`config.mk`:
```
export PLATFORM = asap7
export DESIGN_NAME = div_unit
export DESIGN_NICKNAME = d
export VERILOG_FILES = /design/src/rtl/div_unit.sv
export SDC_FILE = /design/constraint.sdc
export NUM_CORES = 1
export LEC_CHECK = 0
export BUFFER_PORTS_ARGS = -buffer_cell BUFx4_ASAP7_75t_R
export CAP_MARGIN = 30
export CELL_PAD_IN_SITES_DETAIL_PLACEMENT = 0
export CELL_PAD_IN_SITES_GLOBAL_PLACEMENT = 1
export CORE_ASPECT_RATIO = 1.5
export CORE_MARGIN = 2.5
export CORE_UTILIZATION = 51
export CORNER = BC
export CTS_BUF_LIST = BUFx2_ASAP7_75t_R
export CTS_CLUSTER_DIAMETER = 50
export CTS_CLUSTER_SIZE = 14
export DETAILED_ROUTE_END_ITERATION = 10
export GPL_TIMING_DRIVEN = 0
export PLACE_DENSITY_LB_ADDON = 0.1
export RECOVER_POWER = 100
export SLEW_MARGIN = 20
export SYNTH_ARGS = -nofsm -noshare
export SYNTH_HDL_FRONTEND = slang
export SYNTH_SLANG_ARGS = --single-unit
```
`constraint.sdc`:
```
# times in ps, capacitances in fF
create_clock -name i_clk -period 670 [get_ports i_clk]
set_input_delay 33.5 -clock i_clk [delete_from_list [all_inputs] [get_ports i_clk]]
set_output_delay 33.5 -clock i_clk [all_outputs]
set_load 5 [all_outputs]
```
`src/rtl/div_unit.sv`:
```
// Iterative 32-bit integer divider (DIV/DIVU/REM/REMU), one quotient bit per cycle.
// Define DIV_EARLY_OUT_EN to finish divide-by-zero and signed-overflow ops one cycle after start.
module div_unit (
  input  logic        i_clk,
  input  logic        i_rst,
  input  logic        i_start,
  input  logic [1:0]  i_div_op,
  input  logic [31:0] i_operand_a,
  input  logic [31:0] i_operand_b,
  output logic        o_busy,
  output logic        o_valid,
  output logic [31:0] o_div_data
);

  localparam logic [1:0] ST_IDLE = 2'd0;
  localparam logic [1:0] ST_CALC = 2'd1;
  localparam logic [1:0] ST_DONE = 2'd2;

  logic [1:0]  r_state;
  logic [4:0]  r_cnt;
  logic [31:0] r_rem;
  logic [31:0] r_quo;
  logic [31:0] r_divisor;
  logic        r_is_rem;
  logic        r_neg_q;
  logic        r_neg_r;
  logic        r_special;
  logic [31:0] r_special_res;
  logic [31:0] r_result;

  logic [1:0]  w_state_nxt;
  logic        w_signed;
  logic        w_a_neg;
  logic        w_b_neg;
  logic [31:0] w_a_mag;
  logic [31:0] w_b_mag;
  logic        w_div_zero;
  logic        w_ovf;
  logic        w_special;
  logic [31:0] w_special_res;
  logic [32:0] w_shift;
  logic [32:0] w_diff;
  logic        w_ge;
  logic [31:0] w_rem_nxt;
  logic [31:0] w_quo_nxt;
  logic [31:0] w_quo_fix;
  logic [31:0] w_rem_fix;
  logic [31:0] w_calc_res;

  // Operand decode at acceptance; op bit 0 selects unsigned, bit 1 selects remainder.
  always_comb begin
    w_signed   = ~i_div_op[0];
    w_a_neg    = w_signed & i_operand_a[31];
    w_b_neg    = w_signed & i_operand_b[31];
    w_a_mag    = w_a_neg ? (32'd0 - i_operand_a) : i_operand_a;
    w_b_mag    = w_b_neg ? (32'd0 - i_operand_b) : i_operand_b;
    w_div_zero = (i_operand_b == 32'd0);
    w_ovf      = w_signed & (i_operand_a == 32'h8000_0000) & (i_operand_b == 32'hFFFF_FFFF);
    w_special  = w_div_zero | w_ovf;
    if (w_div_zero) begin
      w_special_res = i_div_op[1] ? i_operand_a : 32'hFFFF_FFFF;
    end else begin
      w_special_res = i_div_op[1] ? 32'h0 : 32'h8000_0000;
    end
  end

  // Restoring step: the remainder stays below the divisor, so bit 32 of the difference is
  // exactly the borrow.
  always_comb begin
    w_shift    = {1'b0, r_rem} << 1;
    w_shift[0] = r_quo[31];
    w_diff     = w_shift - {1'b0, r_divisor};
    w_ge       = ~w_diff[32];
    w_rem_nxt  = w_ge ? w_diff[31:0] : w_shift[31:0];
    w_quo_nxt  = {r_quo[30:0], w_ge};
    w_quo_fix  = r_neg_q ? (32'd0 - w_quo_nxt) : w_quo_nxt;
    w_rem_fix  = r_neg_r ? (32'd0 - w_rem_nxt) : w_rem_nxt;
    w_calc_res = r_is_rem ? w_rem_fix : w_quo_fix;
  end

  always_comb begin
    w_state_nxt = r_state;
    case (r_state)
      ST_IDLE: begin
        if (i_start) begin
`ifdef DIV_EARLY_OUT_EN
          w_state_nxt = w_special ? ST_DONE : ST_CALC;
`else
          w_state_nxt = ST_CALC;
`endif
        end
      end
      ST_CALC: begin
        if (r_cnt == 5'd31) begin
          w_state_nxt = ST_DONE;
        end
      end
      ST_DONE: w_state_nxt = ST_IDLE;
      default: w_state_nxt = ST_IDLE;
    endcase
  end

  always_ff @(posedge i_clk or posedge i_rst) begin
    if (i_rst) begin
      r_state       <= ST_IDLE;
      r_cnt         <= 5'd0;
      r_rem         <= 32'd0;
      r_quo         <= 32'd0;
      r_divisor     <= 32'd0;
      r_is_rem      <= 1'b0;
      r_neg_q       <= 1'b0;
      r_neg_r       <= 1'b0;
      r_special     <= 1'b0;
      r_special_res <= 32'd0;
      r_result      <= 32'd0;
    end else begin
      r_state <= w_state_nxt;
      case (r_state)
        ST_IDLE: begin
          if (i_start) begin
            r_cnt         <= 5'd0;
            r_rem         <= 32'd0;
            r_quo         <= w_a_mag;
            r_divisor     <= w_b_mag;
            r_is_rem      <= i_div_op[1];
            r_neg_q       <= w_a_neg ^ w_b_neg;
            r_neg_r       <= w_a_neg;
            r_special     <= w_special;
            r_special_res <= w_special_res;
`ifdef DIV_EARLY_OUT_EN
            if (w_special) begin
              r_result <= w_special_res;
            end
`endif
          end
        end
        ST_CALC: begin
          r_cnt <= r_cnt + 5'd1;
          r_rem <= w_rem_nxt;
          r_quo <= w_quo_nxt;
          if (r_cnt == 5'd31) begin
            r_result <= r_special ? r_special_res : w_calc_res;
          end
        end
        default: ;
      endcase
    end
  end

  assign o_busy     = (r_state != ST_IDLE);
  assign o_valid    = (r_state == ST_DONE);
  assign o_div_data = r_result;

endmodule

```
# Word-level counts from Yosys, hierarchy flattened
# Index checks and enable logic that the tools add are counted.
# op_classes
n_reduce_logical	8
muxes	19
eq_ne	7
add_sub_neg	6
bitwise	8
# ops
operator	count
two-way mux 32 bit	12
one-hot mux 32 bit (2 select lines)	2
subtractor 1 x 32 -> 32 bit (first input constant)	4
equality test 32 bit (second input constant)	2
subtractor 33 x 32 -> 33 bit	1
logical NOT 32 bit	1
one-hot mux 5 bit (2 select lines)	1
AND reduction 2 bit	4
adder 5 x 1 -> 5 bit (second input constant)	1
equality test 5 bit (second input constant)	1
two-way mux 5 bit	1
AND 1 bit	4
two-way mux 2 bit	2
!= test 2 bit (second input constant)	2
one-hot mux 2 bit (2 select lines)	1
nonzero test 2 bit	2
equality test 2 x 1 -> 1 bit (second input constant)	1
equality test 2 bit (second input constant)	1
logical NOT 2 bit	1
inverter 1 bit	2
bitwise OR 1 bit	1
bitwise XOR 1 bit	1
# totals
output_inout_bits	34
word_cells	59
reg_bits	171

# Longest topological paths before layout
# Gate-level depths: netlist of the first run.
# logic_depth
depth_word	6
mapped_depth	21
depth_no_buf	17

# Least setup slack after synthesis of the first run
# OpenSTA, ideal clock, no wires.
# synth_path
path_kind	register -> register
from	register r_quo[31]
to	register r_result[19] (netlist: o_div_data[19])
required_ps	655.2
stages_incl_launch_ff	22
arrival_ps	483.2
synth_period_minus_slack_ps	498.1
n_path_buf	4
slack_ps	171.9
path_cell_list	DFFASRHQNx1 > BUFx2 > INVx1 > NOR2x1 > FAx1 > MAJx2 > OA21x2 > AO221x1 > AND3x1 > OAI21x1 > OA21x2 > BUFx2 > XNOR2x2 > BUFx2 > NAND2x1 > AND5x1 > BUFx2 > AND4x1 > AO21x1 > XOR2x2 > AO21x1 > OA211x2
# synth_via
elab_chain_len	6
# synth_lines
element	line_no	text
start, declared	22	logic [31:0] r_quo;
start signal, assigned	123	r_quo <= w_a_mag;
start signal, assigned	140	r_quo <= w_quo_nxt;
subtractor 33 x 32 -> 33 bit	72	w_diff = w_shift - {1'b0, r_divisor};
two-way mux 32 bit or inverter 1 bit (tied branches)	74, 73	
subtractor 1 x 32 -> 32 bit (on tied branches)	77, 76	
two-way mux 32 bit (on tied branches)	77, 76	
two-way mux 32 bit (*)	78	w_calc_res = r_is_rem ? w_rem_fix : w_quo_fix;
two-way mux 32 bit (*)	142	r_result <= r_special ? r_special_res : w_calc_res;
end signal, assigned	142	
end, declared	29	logic [31:0] r_result;
# Every way passes the cells marked *; elsewhere a longest branch is shown, timed or not.
# A chain may end at the register's enable or synchronous reset.

# Worst setup path after layout of the first run
# Same ends and word-level chain as after synthesis.

==> summary.md, run 1 <==
| Metric | Value |
|---|---|
| CP max stage cell | `DFFASRHQNx1` |
| Maximum clock frequency | `1755 MHz` |
| Area contributors post-synth | `DFFASRHQNx1 (30%), XNOR2x2 (9.2%), AO21x1 (6.3%)` |
| Cell family with most CP delay | `compound AO/OA/AOI/OAI gates` |
| Final setup vio count | `0` |
| Row Count | `92` |
| First drt pass iteration count | `6` |
| Worst hold-check path type | `in -> reg` |
| First-pass GRT wire length | `9607 um` |
| Overall global routing resource usage | `11.83%` |
| Crit end category | `flop` |
| Initial Utilization | `51.98%` |
| Final ANT Viol Nets | `0` |
| Fin Setup TNS | `0 ps` |
| Clk root buf | `BUFx2` |
| RSZ-0062 raised after global routing | `false` |
| DP Wirelength | `5439 um` |
| Largest net degree at the start of global routing | `47` |
| Async set or reset register ratio after synthesis | `100.0%` |
| Status | `completed` |
| Buf/Inv on CP | `5` |
| Critical Path Source Type | `flop` |
| H-tree depth | `4` |
| Most common cell after layout, fill and taps aside | `BUFx2` |
| Core footprint | `417.2 sq um` |
| Mapped Avg Cell Area | `0.1314 sq um` |
| Post-place setup slack | `116.6 ps` |
| Port Buf Inserts | `100` |
| Fin nets | `2091` |
| R2R setup slack | `100 ps` |
| GP Congestion | `0.6471` |
| Final hold slack | `8.235 ps` |
| Worst ir drop on vdd | `4.792 mV` |
| Deepest clock path buffer count | `2` |
| Cell Chain, Critical Path | `BUFx2 > INVx1 > NOR2x1 > FAx1 > MAJx2 > OA21x2 > AO221x1 > AND3x1 > OAI21x1 > OA21x2 > BUFx2 > XNOR2x2 > BUFx2 > NAND2x1 > AND5x1 > BUFx2 > AND4x1 > AO21x1 > XOR2x2 > AO21x1 > OA211x2` |
| PnR worst setup slack | `100.3 ps` |
| Detailed-route via count | `17880` |
| Footprint of the multi-input gates | `138.5 sq um` |
| Final hold vios | `0` |
| Reg2reg end | `o_div_data[19]` |
| Final period utilization | `85.03%` |
| Die width | `21.84 um` |
| Fillcell total | `2356` |
| Detailed-route wire length per cell | `3.029 um` |
| Min Tclk post-route | `569.7 ps` |
| Distinct cells, synth | `39` |
| Most frequent cells in the layout | `BUFx2 (202), DFFASRHQNx1 (171), TIEHIx1 (171)` |
| Top_reg_cell synth | `DFFASRHQNx1` |
| Max-cap violation count | `0` |
| Leakage | `0.1453 uW` |
| Critical Path AT | `626 ps` |
| Cts hold-fix bufs | `74` |
| PD cells | `18660 mW/mm^2` |
| Post-Route Skew | `7.900 ps` |
| Rel. slew slack | `15.26%` |
| 1st-iter DRT viols | `412` |
| Top-area cell type share of the netlist area | `29.90%` |
| Vias per cell | `8.063` |
| Most used cell, CP | `BUFx2` |
| Hold Path End | `r_neg_r` |
| CTS Buf Count | `17` |
| Mapped Area | `216.8 sq um` |
| FF+latch count, synth | `171` |
| Post-synth top area cell | `DFFASRHQNx1` |
| Mapped Cells | `1650` |
| Reg2Reg Depth | `21` |
| Share of layout cells above drive strength 1 | `44.84%` |
| Actual slew at the worst max-slew pin | `271.2 ps` |
| I/O pin total | `103` |
| Routed WL | `6718 um` |
| Clock edge transition at the registers on the reported setup and hold paths | `42 ps` |
| DRC viols | `0` |
| Vias in the first global route | `15810` |
| Register area | `64.82 sq um` |
| Hold Path Depth | `4` |
| Skew-Pair Late Insertion Delay | `72 ps` |
| Critical R2R Launch | `r_quo[31]` |
| Max FO, Critical Path | `10` |
| CTS tree | `done` |
| Final max-slew violation count | `0` |
| Diode count | `0` |
| Synth Warn # | `1` |
| Worst Hold Launch | `i_operand_a[31]` |
| CP Data Required Time | `727 ps` |
| Area Growth Syn to Fin | `15.48%` |
| CP peak stage delay | `45 ps` |
| Total gr overflow | `0` |
| Sink Count | `171` |
| Post-CTS sizing | `0` |
| Post-CTS Setup Repair Bufs | `0` |
| Die area | `660.6 sq um` |
| Seq/Total Area, Yosys | `29.90%` |
| WS Path Type | `reg -> reg` |
| Die height | `30.25 um` |
## registers in the layout, indices dropped and copies added (netlist names), 2 cells and up
name / flops
r_state: 2
r_quo: 32
r_special_res: 32
r_cnt: 5
o_div_data: 32
r_rem: 32
r_divisor: 32
## worst reg2reg max path, stage delays in order (launching register included)
cell	delay, ps
DFFASRHQNx1	45
BUFx2	24
INVx1	20
NOR2x1	13
FAx1	23
MAJx2	26
OA21x2	19
AO221x1	33
AND3x1	23
OAI21x1	21
OA21x2	22
BUFx2	24
XNOR2x2	33
BUFx2	25
NAND2x1	16
AND5x1	32
BUFx2	26
AND4x1	43
AO21x1	22
XOR2x2	26
AO21x1	16
OA211x2	21
## worst max path at each step
stage / startpoint / end / slack, ps / cells past startpoint
finish: r_quo[31] / o_div_data[19] / 100 / 21
CTS: r_quo[31] / o_div_data[19] / 107 / 21
global placement: r_quo[31] / o_div_data[19] / 120 / 21
floorplan: r_quo[31] / o_div_data[19] / 172 / 21
global route: r_quo[31] / o_div_data[19] / 90 / 21
detailed placement: r_quo[31] / o_div_data[19] / 117 / 21
## metrics by stage
stage | instance area (sq um) | util (%) | cells | total power (uW)
floorplan | 224.3 | - | 1820 | 3854
global placement | 239.8 | 57.49 | 2104 | 4379
detailed placement | 240.8 | 57.73 | 2107 | 4398
CTS | 250.8 | 60.13 | 2213 | 4639
global route | 250.4 | 60.02 | 2218 | 4790
finish | 250.4 | 60.02 | 2218 | 4672
## synthesized netlist by cell type (30+ instances only)
master,n
OR2x2,34
AND4x1,30
DFFASRHQNx1,171
BUFx2,100
AO21x1,156
OR3x1,66
OA211x2,98
XOR2x2,47
OAI21x1,42
AND3x1,67
AND2x2,120
XNOR2x2,124
NAND2x1,114
OA21x2,127
INVx1,135
## area by class of cell
| cell class | count | share of cell area (%) |
|---|---|---|
| buffer | 103 | 2.999 |
| clock buffer | 17 | 0.4949 |
| clock inverter | 15 | 1.351 |
| inverter | 135 | 2.358 |
| multi-input combinational | 1240 | 55.32 |
| sequential | 171 | 25.89 |
| tap | 184 | 2.143 |
| tie | 171 | 2.987 |
| timing repair buffer | 182 | 6.463 |
## metal layers
metal | global-route usage (%) | up-vias | routed length [um] | part of all wire (%)
M3 | 28.46 | 1021 | 3815 | 57
M2 | 21.78 | 10290 | 2119 | 32
M6 | 0 | 0 | 1 | 0.015
M4 | 2.392 | 133 | 493 | 7.3
M5 | 3.932 | 4 | 287 | 4.3
M1 | - | 6440 | - | -
M7 | 0 | - | 0 | 0
## logic make-up (layout without fill, tap and decap cells)
logic type,count (synthesis),after routing,synth area share (%)
and+or+nand+nor,494,494,20.82
xor gates and xnor gates,171,171,12.65
DFF,171,171,29.90
adders and majority gates,11,11,0.6993
buffers and inverters,238,452,6.206
AOI/OAI and AO/OA,564,564,29.71
other,1,171,0.02017
## where the power goes
group | leakage (uW) | internal (uW) | switching (uW) | total [uW]
Sequential | 0.0194 | 592 | 217 | 809
Clock | 0.00216 | 60.6 | 176 | 237
Combinational | 0.124 | 1830 | 1790 | 3630
Total | 0.145 | 2490 | 2180 | 4670
No activity file was read; power rests on OpenSTA's default activity.
==> run 2, diff against run 1 <==
--- a/config.mk
+++ b/config.mk
@@ -11,7 +11,7 @@
 export CELL_PAD_IN_SITES_GLOBAL_PLACEMENT = 1
 export CORE_ASPECT_RATIO = 1.5
 export CORE_MARGIN = 2.5
-export CORE_UTILIZATION = 51
+export CORE_UTILIZATION = 39
 export CORNER = BC
 export CTS_BUF_LIST = BUFx2_ASAP7_75t_R
 export CTS_CLUSTER_DIAMETER = 50
==> run 2 against run 1 <==
  * First-iteration DRC count fell by 11%
  * Combinational power rose by 1%
  * Critical path depth fell by 1
  * Clock skew fell by 0.41 ps
  * Register-to-register slack barely moved
  * Count of clock-buffer cells in the layout did not move
  * Die area rose by 24%
  * Hold slack got worse by 1.9 ps
  * Non-clock buffer count rose by 2
  * Critical path type unchanged
  * Highest routed layer is now M5
==> summary.md, run 2 (synthesis gave the netlist of run 1 again) <==
| Metric | Value |
|---|---|
| Beginning of the critical path | `r_quo[31]` |
| I/O pin total | `103 (unchanged)` |
| Critical Path AT | `629 ps (+3 ps)` |
| Max-cap violation count | `0 (unchanged)` |
| RSZ-0062 raised after global routing | `false` |
| Status | `completed` |
| Cells after DPL | `2136 (+1.4%)` |
| Initial Utilization | `39.52% (-12 points)` |
| First-pass GRT wire length | `10130 um (+5.4%)` |
| Post-Route Skew | `7.491 ps (-0.4097 ps)` |
| CTS Buf Count | `17 (unchanged)` |
| Cell family with most CP delay | `compound AO/OA/AOI/OAI gates` |
| Vias in the first global route | `15920 (+0.73%)` |
| Routed WL | `7141 um (+6.3%)` |
| WS Path Type | `reg -> reg` |
| Fin cells | `2248 (+1.4%)` |
| Worst ir drop on vdd | `4.968 mV (+3.7%)` |
| Clk root buf | `BUFx2` |
| M4 WL post-DR | `448 um (-9.1%)` |
| Rel. slew slack | `39.17% (+24 points)` |
| Buf/Inv on CP | `4 (-1)` |
| Switching share of power | `47.03% (+0.28 points)` |
| Die width | `24.25 um (+11%)` |
| Cell Chain, Critical Path | `BUFx2 > INVx1 > NOR2x1 > FAx1 > MAJx2 > OA21x2 > AO221x1 > AND3x1 > OAI21x1 > OA21x2 > BUFx2 > XNOR2x2 > BUFx2 > AND5x1 > AND2x2 > AO21x1 > OA21x2 > OA33x2 > AND5x1 > OA22x2` |
| Tot Pwr | `4689 uW (+0.38%)` |
| Core footprint | `548.6 sq um (+32%)` |
| Final ANT Viol Nets | `0 (unchanged)` |
| Max FO, Critical Path | `10 (unchanged)` |
| H-tree depth | `4 (unchanged)` |
| Skew-Pair Late Insertion Delay | `73 ps (about the same)` |
| DP Wirelength | `5820 um (+7.0%)` |
| Area Growth Syn to Fin | `15.56% (about the same)` |
| Overall global routing resource usage | `10.18% (-1.6 points)` |
| Share of layout cells above drive strength 1 | `44.94% (+0.10 points)` |
| Worst hold-check path type | `in -> reg` |
| Most common cell after layout, fill and taps aside | `BUFx2` |
| DRC viols | `0 (unchanged)` |
| Final setup vio count | `0 (unchanged)` |
| CP peak stage delay | `46 ps (about the same)` |
| Post-CTS Setup Repair Bufs | `0 (unchanged)` |
| Sink Count | `171 (unchanged)` |
| Diode count | `0 (unchanged)` |
| CTS tree | `done` |
| Largest net degree at the start of global routing | `46 (-2.1%)` |
| Maximum clock frequency | `1756 MHz (about the same)` |
| Actual slew at the worst max-slew pin | `194.7 ps (-76.51 ps)` |
| Worst Hold Launch | `i_operand_b[21]` |
| Sw Pwr | `2206 uW (+0.97%)` |
| Footprint of the multi-input gates | `138.5 sq um (unchanged)` |
| Final hold vios | `0 (unchanged)` |
| Detailed-route wire length per cell | `3.177 um (+4.9%)` |
| Min Tclk post-route | `569.4 ps (-0.2710 ps)` |
| Final period utilization | `84.99% (about the same)` |
| Fillcell total | `2956 (+25%)` |
| GP Congestion | `0.6022 (-6.9%)` |
| Vias per cell | `7.913 (-1.9%)` |
| PD cells | `18710 mW/mm^2 (+0.31%)` |
| Clk network pwr share | `4.8% (-0.3 points)` |
| M3 wire length | `4089 um (+7.2%)` |
| Final core occ | `45.67% (-14 points)` |
| Die height | `33.88 um (+12%)` |
| First drt pass iteration count | `4 (-2)` |
| Most frequent cells in the layout | `BUFx2 (204), DFFASRHQNx1 (171), TIEHIx1 (171)` |
| Clock edge transition at the registers on the reported setup and hold paths | `41 ps (about the same)` |
| Pint | `2484 uW (-0.14%)` |
| Register area | `64.82 sq um (unchanged)` |
| M2 WL | `2332 um (+10%)` |
| Port Buf Inserts | `100 (unchanged)` |
| Comb pwr share | `78.3% (+0.7 points)` |
| Row Count | `106 (+15%)` |
| CP Data Required Time | `729 ps (+3 ps)` |
| Seq pwr share | `16.8% (-0.5 points)` |
| Detailed-route via count | `17790 (-0.53%)` |
| Critical Path Source Type | `flop` |
| Fin nets | `2093 (+0.096%)` |
| CP max stage cell | `AND5x1` |
| Final max-slew violation count | `0 (unchanged)` |
| 1st-iter DRT viols | `367 (-11%)` |
| Fin Setup TNS | `0 ps (unchanged)` |
| Critical R2R Launch | `r_quo[31]` |
| Die area | `821.6 sq um (+24%)` |
| Total gr overflow | `0 (unchanged)` |
| Leakage | `0.1452 uW (about the same)` |
| Deepest clock path buffer count | `2 (unchanged)` |
| Crit end category | `flop` |
[run 2: cell types whose count changed in the layout (fill, tap and decap cells not counted), sizes merged]
cell	previous run	this run
CKINVDC	8	5
BUF	302	304
INV	142	145
[run 2: metrics by stage]
stage | setup WS, ps | instance area (sq um) | hold WS, ps
after global routing | 86.21 | 250.6 | 0.1815
after detailed placement | 109.5 | 242.0 | 39.30
after floorplan | 171.9 | 224.3 | 36.87
final | 100.6 | 250.6 | 6.347
after global placement | 111.6 | 240.7 | 38.88
after CTS | 104.2 | 251.4 | 0.01230
[run 2: worst paths after layout]
kind	cells after the start	slack [ps]	end
min in group asynchronous	6	42	o_div_data[4]
max in group asynchronous	7	479	r_rem[2]
max reg2reg	20	101	o_div_data[31]
min	4	6	r_divisor[21]
min reg2reg	1	39	o_div_data[11]
max	20	101	o_div_data[31]
[run 2: final cells by class]
type                            count  area share (%)
Inverter                          135           2.368
Tap cell                          212           2.467
Sequential cell                   171           25.87
Buffer                            103           2.997
Clock inverter                     15           1.024
Multi-Input combinational cell   1240           55.28
Tie cell                          171           2.985
Clock buffer                       17          0.4946
Timing Repair Buffer              184           6.517
[run 2: repair_timing]
item	in CTS	in global routing
hold buffers	77	3
gates resized for setup	0	0
hold endpoints to repair	130	3
[run 2: tightest hold or removal path: cells and delay by family]
| family | cells | cell delay (ps) |
|---|---|---|
| AOI/OAI and AO/OA | 1 | 15 |
| xor gates and xnor gates | 1 | 18 |
| buffers and inverters | 2 | 27 |
[run 2: power by group through the flow]
stage	Clock (uW)	Combinational (uW)	Sequential, uW
after floorplan	0	3090	767
after global placement	0	3630	806
after detailed placement	0	3650	798
after CTS	226	3660	788
after global routing	237	3790	803
final	225	3670	790
[run 2: per-layer routing]
metal  share of wire (%)  track usage, %  vias up
M3                    57           24.65      888
M6                     0               0        0
M5                   3.8           3.067        0
M4                   6.3           2.011       94
M1                     -               -     6444
M2                    33           18.83    10360
M7                     0               0        -
==> run 3, diff against run 2 <==
==> constraint.sdc (replaced) <==
# times in ps, capacitances in fF
create_clock -name i_clk -period 520 [get_ports i_clk]
set_input_delay 26 -clock i_clk [delete_from_list [all_inputs] [get_ports i_clk]]
set_output_delay 26 -clock i_clk [all_outputs]
set_load 5 [all_outputs]
==> run 3 against run 2 <==
  * Cell area up 2.5%
  * Register-to-register slack worse by 87 ps
  * Clock skew down 0.40 ps
  * Count of clock-buffer cells in the layout unchanged
  * Fmax up 12%
  * Clock power up 29%
  * Critical endpoint unchanged
  * Highest routed layer unchanged
==> summary.md, run 3 (synthesis gave the netlist of run 1 again) <==
| Metric | Value |
|---|---|
| WS Path Type | `reg -> reg` |
| Most frequent cells in the layout | `BUFx2 (271), DFFASRHQNx1 (171), TIEHIx1 (171)` |
| Die area | `821.6 sq um (unchanged)` |
| Final max-slew violation count | `0 (unchanged)` |
| Cell family with most CP delay | `simple AND/OR/NAND/NOR gates` |
| Largest net degree at the start of global routing | `46 (unchanged)` |
| Buf/Inv on CP | `4 (unchanged)` |
| Cell Chain, Critical Path | `BUFx3 > INVx1 > NOR2x1 > FAx1 > MAJx2 > OA21x2 > AO221x2 > AND3x2 > OA21x2 > AO21x1 > BUFx3 > BUFx3 > AOI21x1 > NAND2x2 > AND4x2 > AND4x2 > OA33x2 > AND5x1 > OA22x2` |
| CP peak stage delay | `44 ps (-2 ps)` |
| Maximum clock frequency | `1974 MHz (+12%)` |
| Initial Utilization | `39.52% (unchanged)` |
| First drt pass iteration count | `4 (unchanged)` |
| Max-cap violation count | `0 (unchanged)` |
| Diode count | `0 (unchanged)` |
| Max FO, Critical Path | `10 (unchanged)` |
| Vias in the first global route | `16170 (+1.5%)` |
| First-pass GRT wire length | `10230 um (+1.0%)` |
| Clock edge transition at the registers on the reported setup and hold paths | `42 ps (about the same)` |
| Post-Route Skew | `7.095 ps (-0.3958 ps)` |
| Core footprint | `548.6 sq um (unchanged)` |
| 1st-iter DRT viols | `401 (+9.3%)` |
| RSZ-0062 raised after global routing | `false` |
| H-tree depth | `4 (unchanged)` |
| Critical Path AT | `566 ps (-63 ps)` |
| Die height | `33.88 um (unchanged)` |
| Skew-Pair Late Insertion Delay | `74 ps (about the same)` |
| Fin Setup TNS | `0 ps (unchanged)` |
| Detailed-route wire length per cell | `3.118 um (-1.8%)` |
| Share of layout cells above drive strength 1 | `47.37% (+2.4 points)` |
| Worst hold-check path type | `in -> reg` |
| Area Growth Syn to Fin | `18.42%` |
| Sink Count | `171 (unchanged)` |
| Fin nets | `2168 (+3.6%)` |
| Total gr overflow | `0 (unchanged)` |
| Fin cells | `2323 (+3.3%)` |
| CTS Buf Count | `17 (unchanged)` |
| Vias per cell | `7.832 (-1.0%)` |
| Status | `completed` |
| Clk root buf | `BUFx2` |
| Tot Pwr | `6128 uW (+31%)` |
| Leakage | `0.1494 uW (+2.9%)` |
| Deepest clock path buffer count | `2 (unchanged)` |
| Final hold vios | `0 (unchanged)` |
| Final setup vio count | `0 (unchanged)` |
| PD cells | `23860 mW/mm^2 (+28%)` |
| Row Count | `106 (unchanged)` |
| CP max stage cell | `DFFASRHQNx1` |
| Final ANT Viol Nets | `0 (unchanged)` |
| Overall global routing resource usage | `10.28% (+0.094 points)` |
| Port Buf Inserts | `100 (unchanged)` |
| Most used cell, CP | `BUFx3` |
| Rel. slew slack | `39.20% (about the same)` |
| DP Wirelength | `5820 um (unchanged)` |
| Cells after DPL | `2136 (unchanged)` |
| Min Tclk post-route | `506.7 ps (-62.77 ps)` |
| Detailed-route via count | `18190 (+2.3%)` |
| Final period utilization | `97.43% (+12 points)` |
| Routed WL | `7243 um (+1.4%)` |
| GP Congestion | `0.6022 (unchanged)` |
| Die width | `24.25 um (unchanged)` |
| Most common cell after layout, fill and taps aside | `BUFx2` |
| I/O pin total | `103 (unchanged)` |
| Critical Path Source Type | `flop` |
| CTS tree | `done` |
| Worst ir drop on vdd | `6.683 mV (+35%)` |
| CP Data Required Time | `579 ps (-150 ps)` |
| Fillcell total | `2967 (+0.37%)` |
| DRC viols | `0 (unchanged)` |
| Actual slew at the worst max-slew pin | `194.6 ps (-0.07980 ps)` |
| Crit end category | `flop` |
-- run 3: repair_timing --
item / in CTS / in global routing
pin swaps: 4 / 1
setup buffers: 4 / 3
resized for setup: 12 / 7
gates cloned: 0 / 0
setup endpoints to repair: 28 / 15
hold buffers: 125 / 25
hold endpoints to repair: 175 / 25
-- run 3: worst paths after layout --
check,startpoint,endpoint,slack [ps],cells after the start
worst min-delay path,i_div_op[1],r_special_res[28],5,4
worst max register to register,r_quo[31],o_div_data[31],13,19
min in group asynchronous,i_rst,o_div_data[12],34,6
worst max-delay path,r_quo[31],o_div_data[31],13,19
max in group asynchronous,i_rst,r_rem[2],342,7
worst min register to register,o_div_data[11],o_div_data[11],39,1
-- run 3: tightest hold or removal path: cells and delay by family --
family	cells	cell delay, ps
compound gates	2	40
buf+inv	2	27
-- run 3: routing by layer --
| layer | share of wire (%) | vias up | track usage (%) | routed length, um |
|---|---|---|---|---|
| M1 | - | 6594 | - | - |
| M2 | 33 | 10580 | 18.99 | 2360 |
| M3 | 58 | 925 | 24.94 | 4168 |
| M4 | 6.2 | 97 | 1.969 | 446 |
| M5 | 3.7 | 0 | 3.100 | 267 |
| M6 | 0 | 0 | 0 | 0 |
| M7 | 0 | - | 0 | 0 |
-- run 3: report_power, final --
part	leakage (uW)	switching [uW]	internal, uW
clock network	0.00197	217	72.8
logic	0.128	2400	2420
registers	0.0194	256	763
total	0.149	2880	3250
-- run 3: cell type report --
cell class	instances	area (sq um)	area share (%)
multi-input combinational	1240	139.0	54.15
sequential	171	64.82	25.25
timing repair buffer	261	21.99	8.563
buffer	101	7.523	2.930
tie	171	7.480	2.913
tap	212	6.182	2.408
inverter	135	5.934	2.311
clock inverter	15	2.566	0.9994
clock buffer	17	1.239	0.4827
-- run 3: through the flow --
step / cell area (sq um) / worst slack, ps / util, % / hold WS, ps
after floorplan: 224.3 / 21.95 / - / 30.51
after global placement: 240.7 / -38.43 / 43.86 / 38.88
after detailed placement: 242.0 / -40.46 / 44.10 / 39.30
after CTS: 255.4 / 3.487 / 46.56 / 0.04657
after global routing: 256.8 / 1.708 / 46.80 / 0.09160
final: 256.8 / 13.34 / 46.80 / 4.779
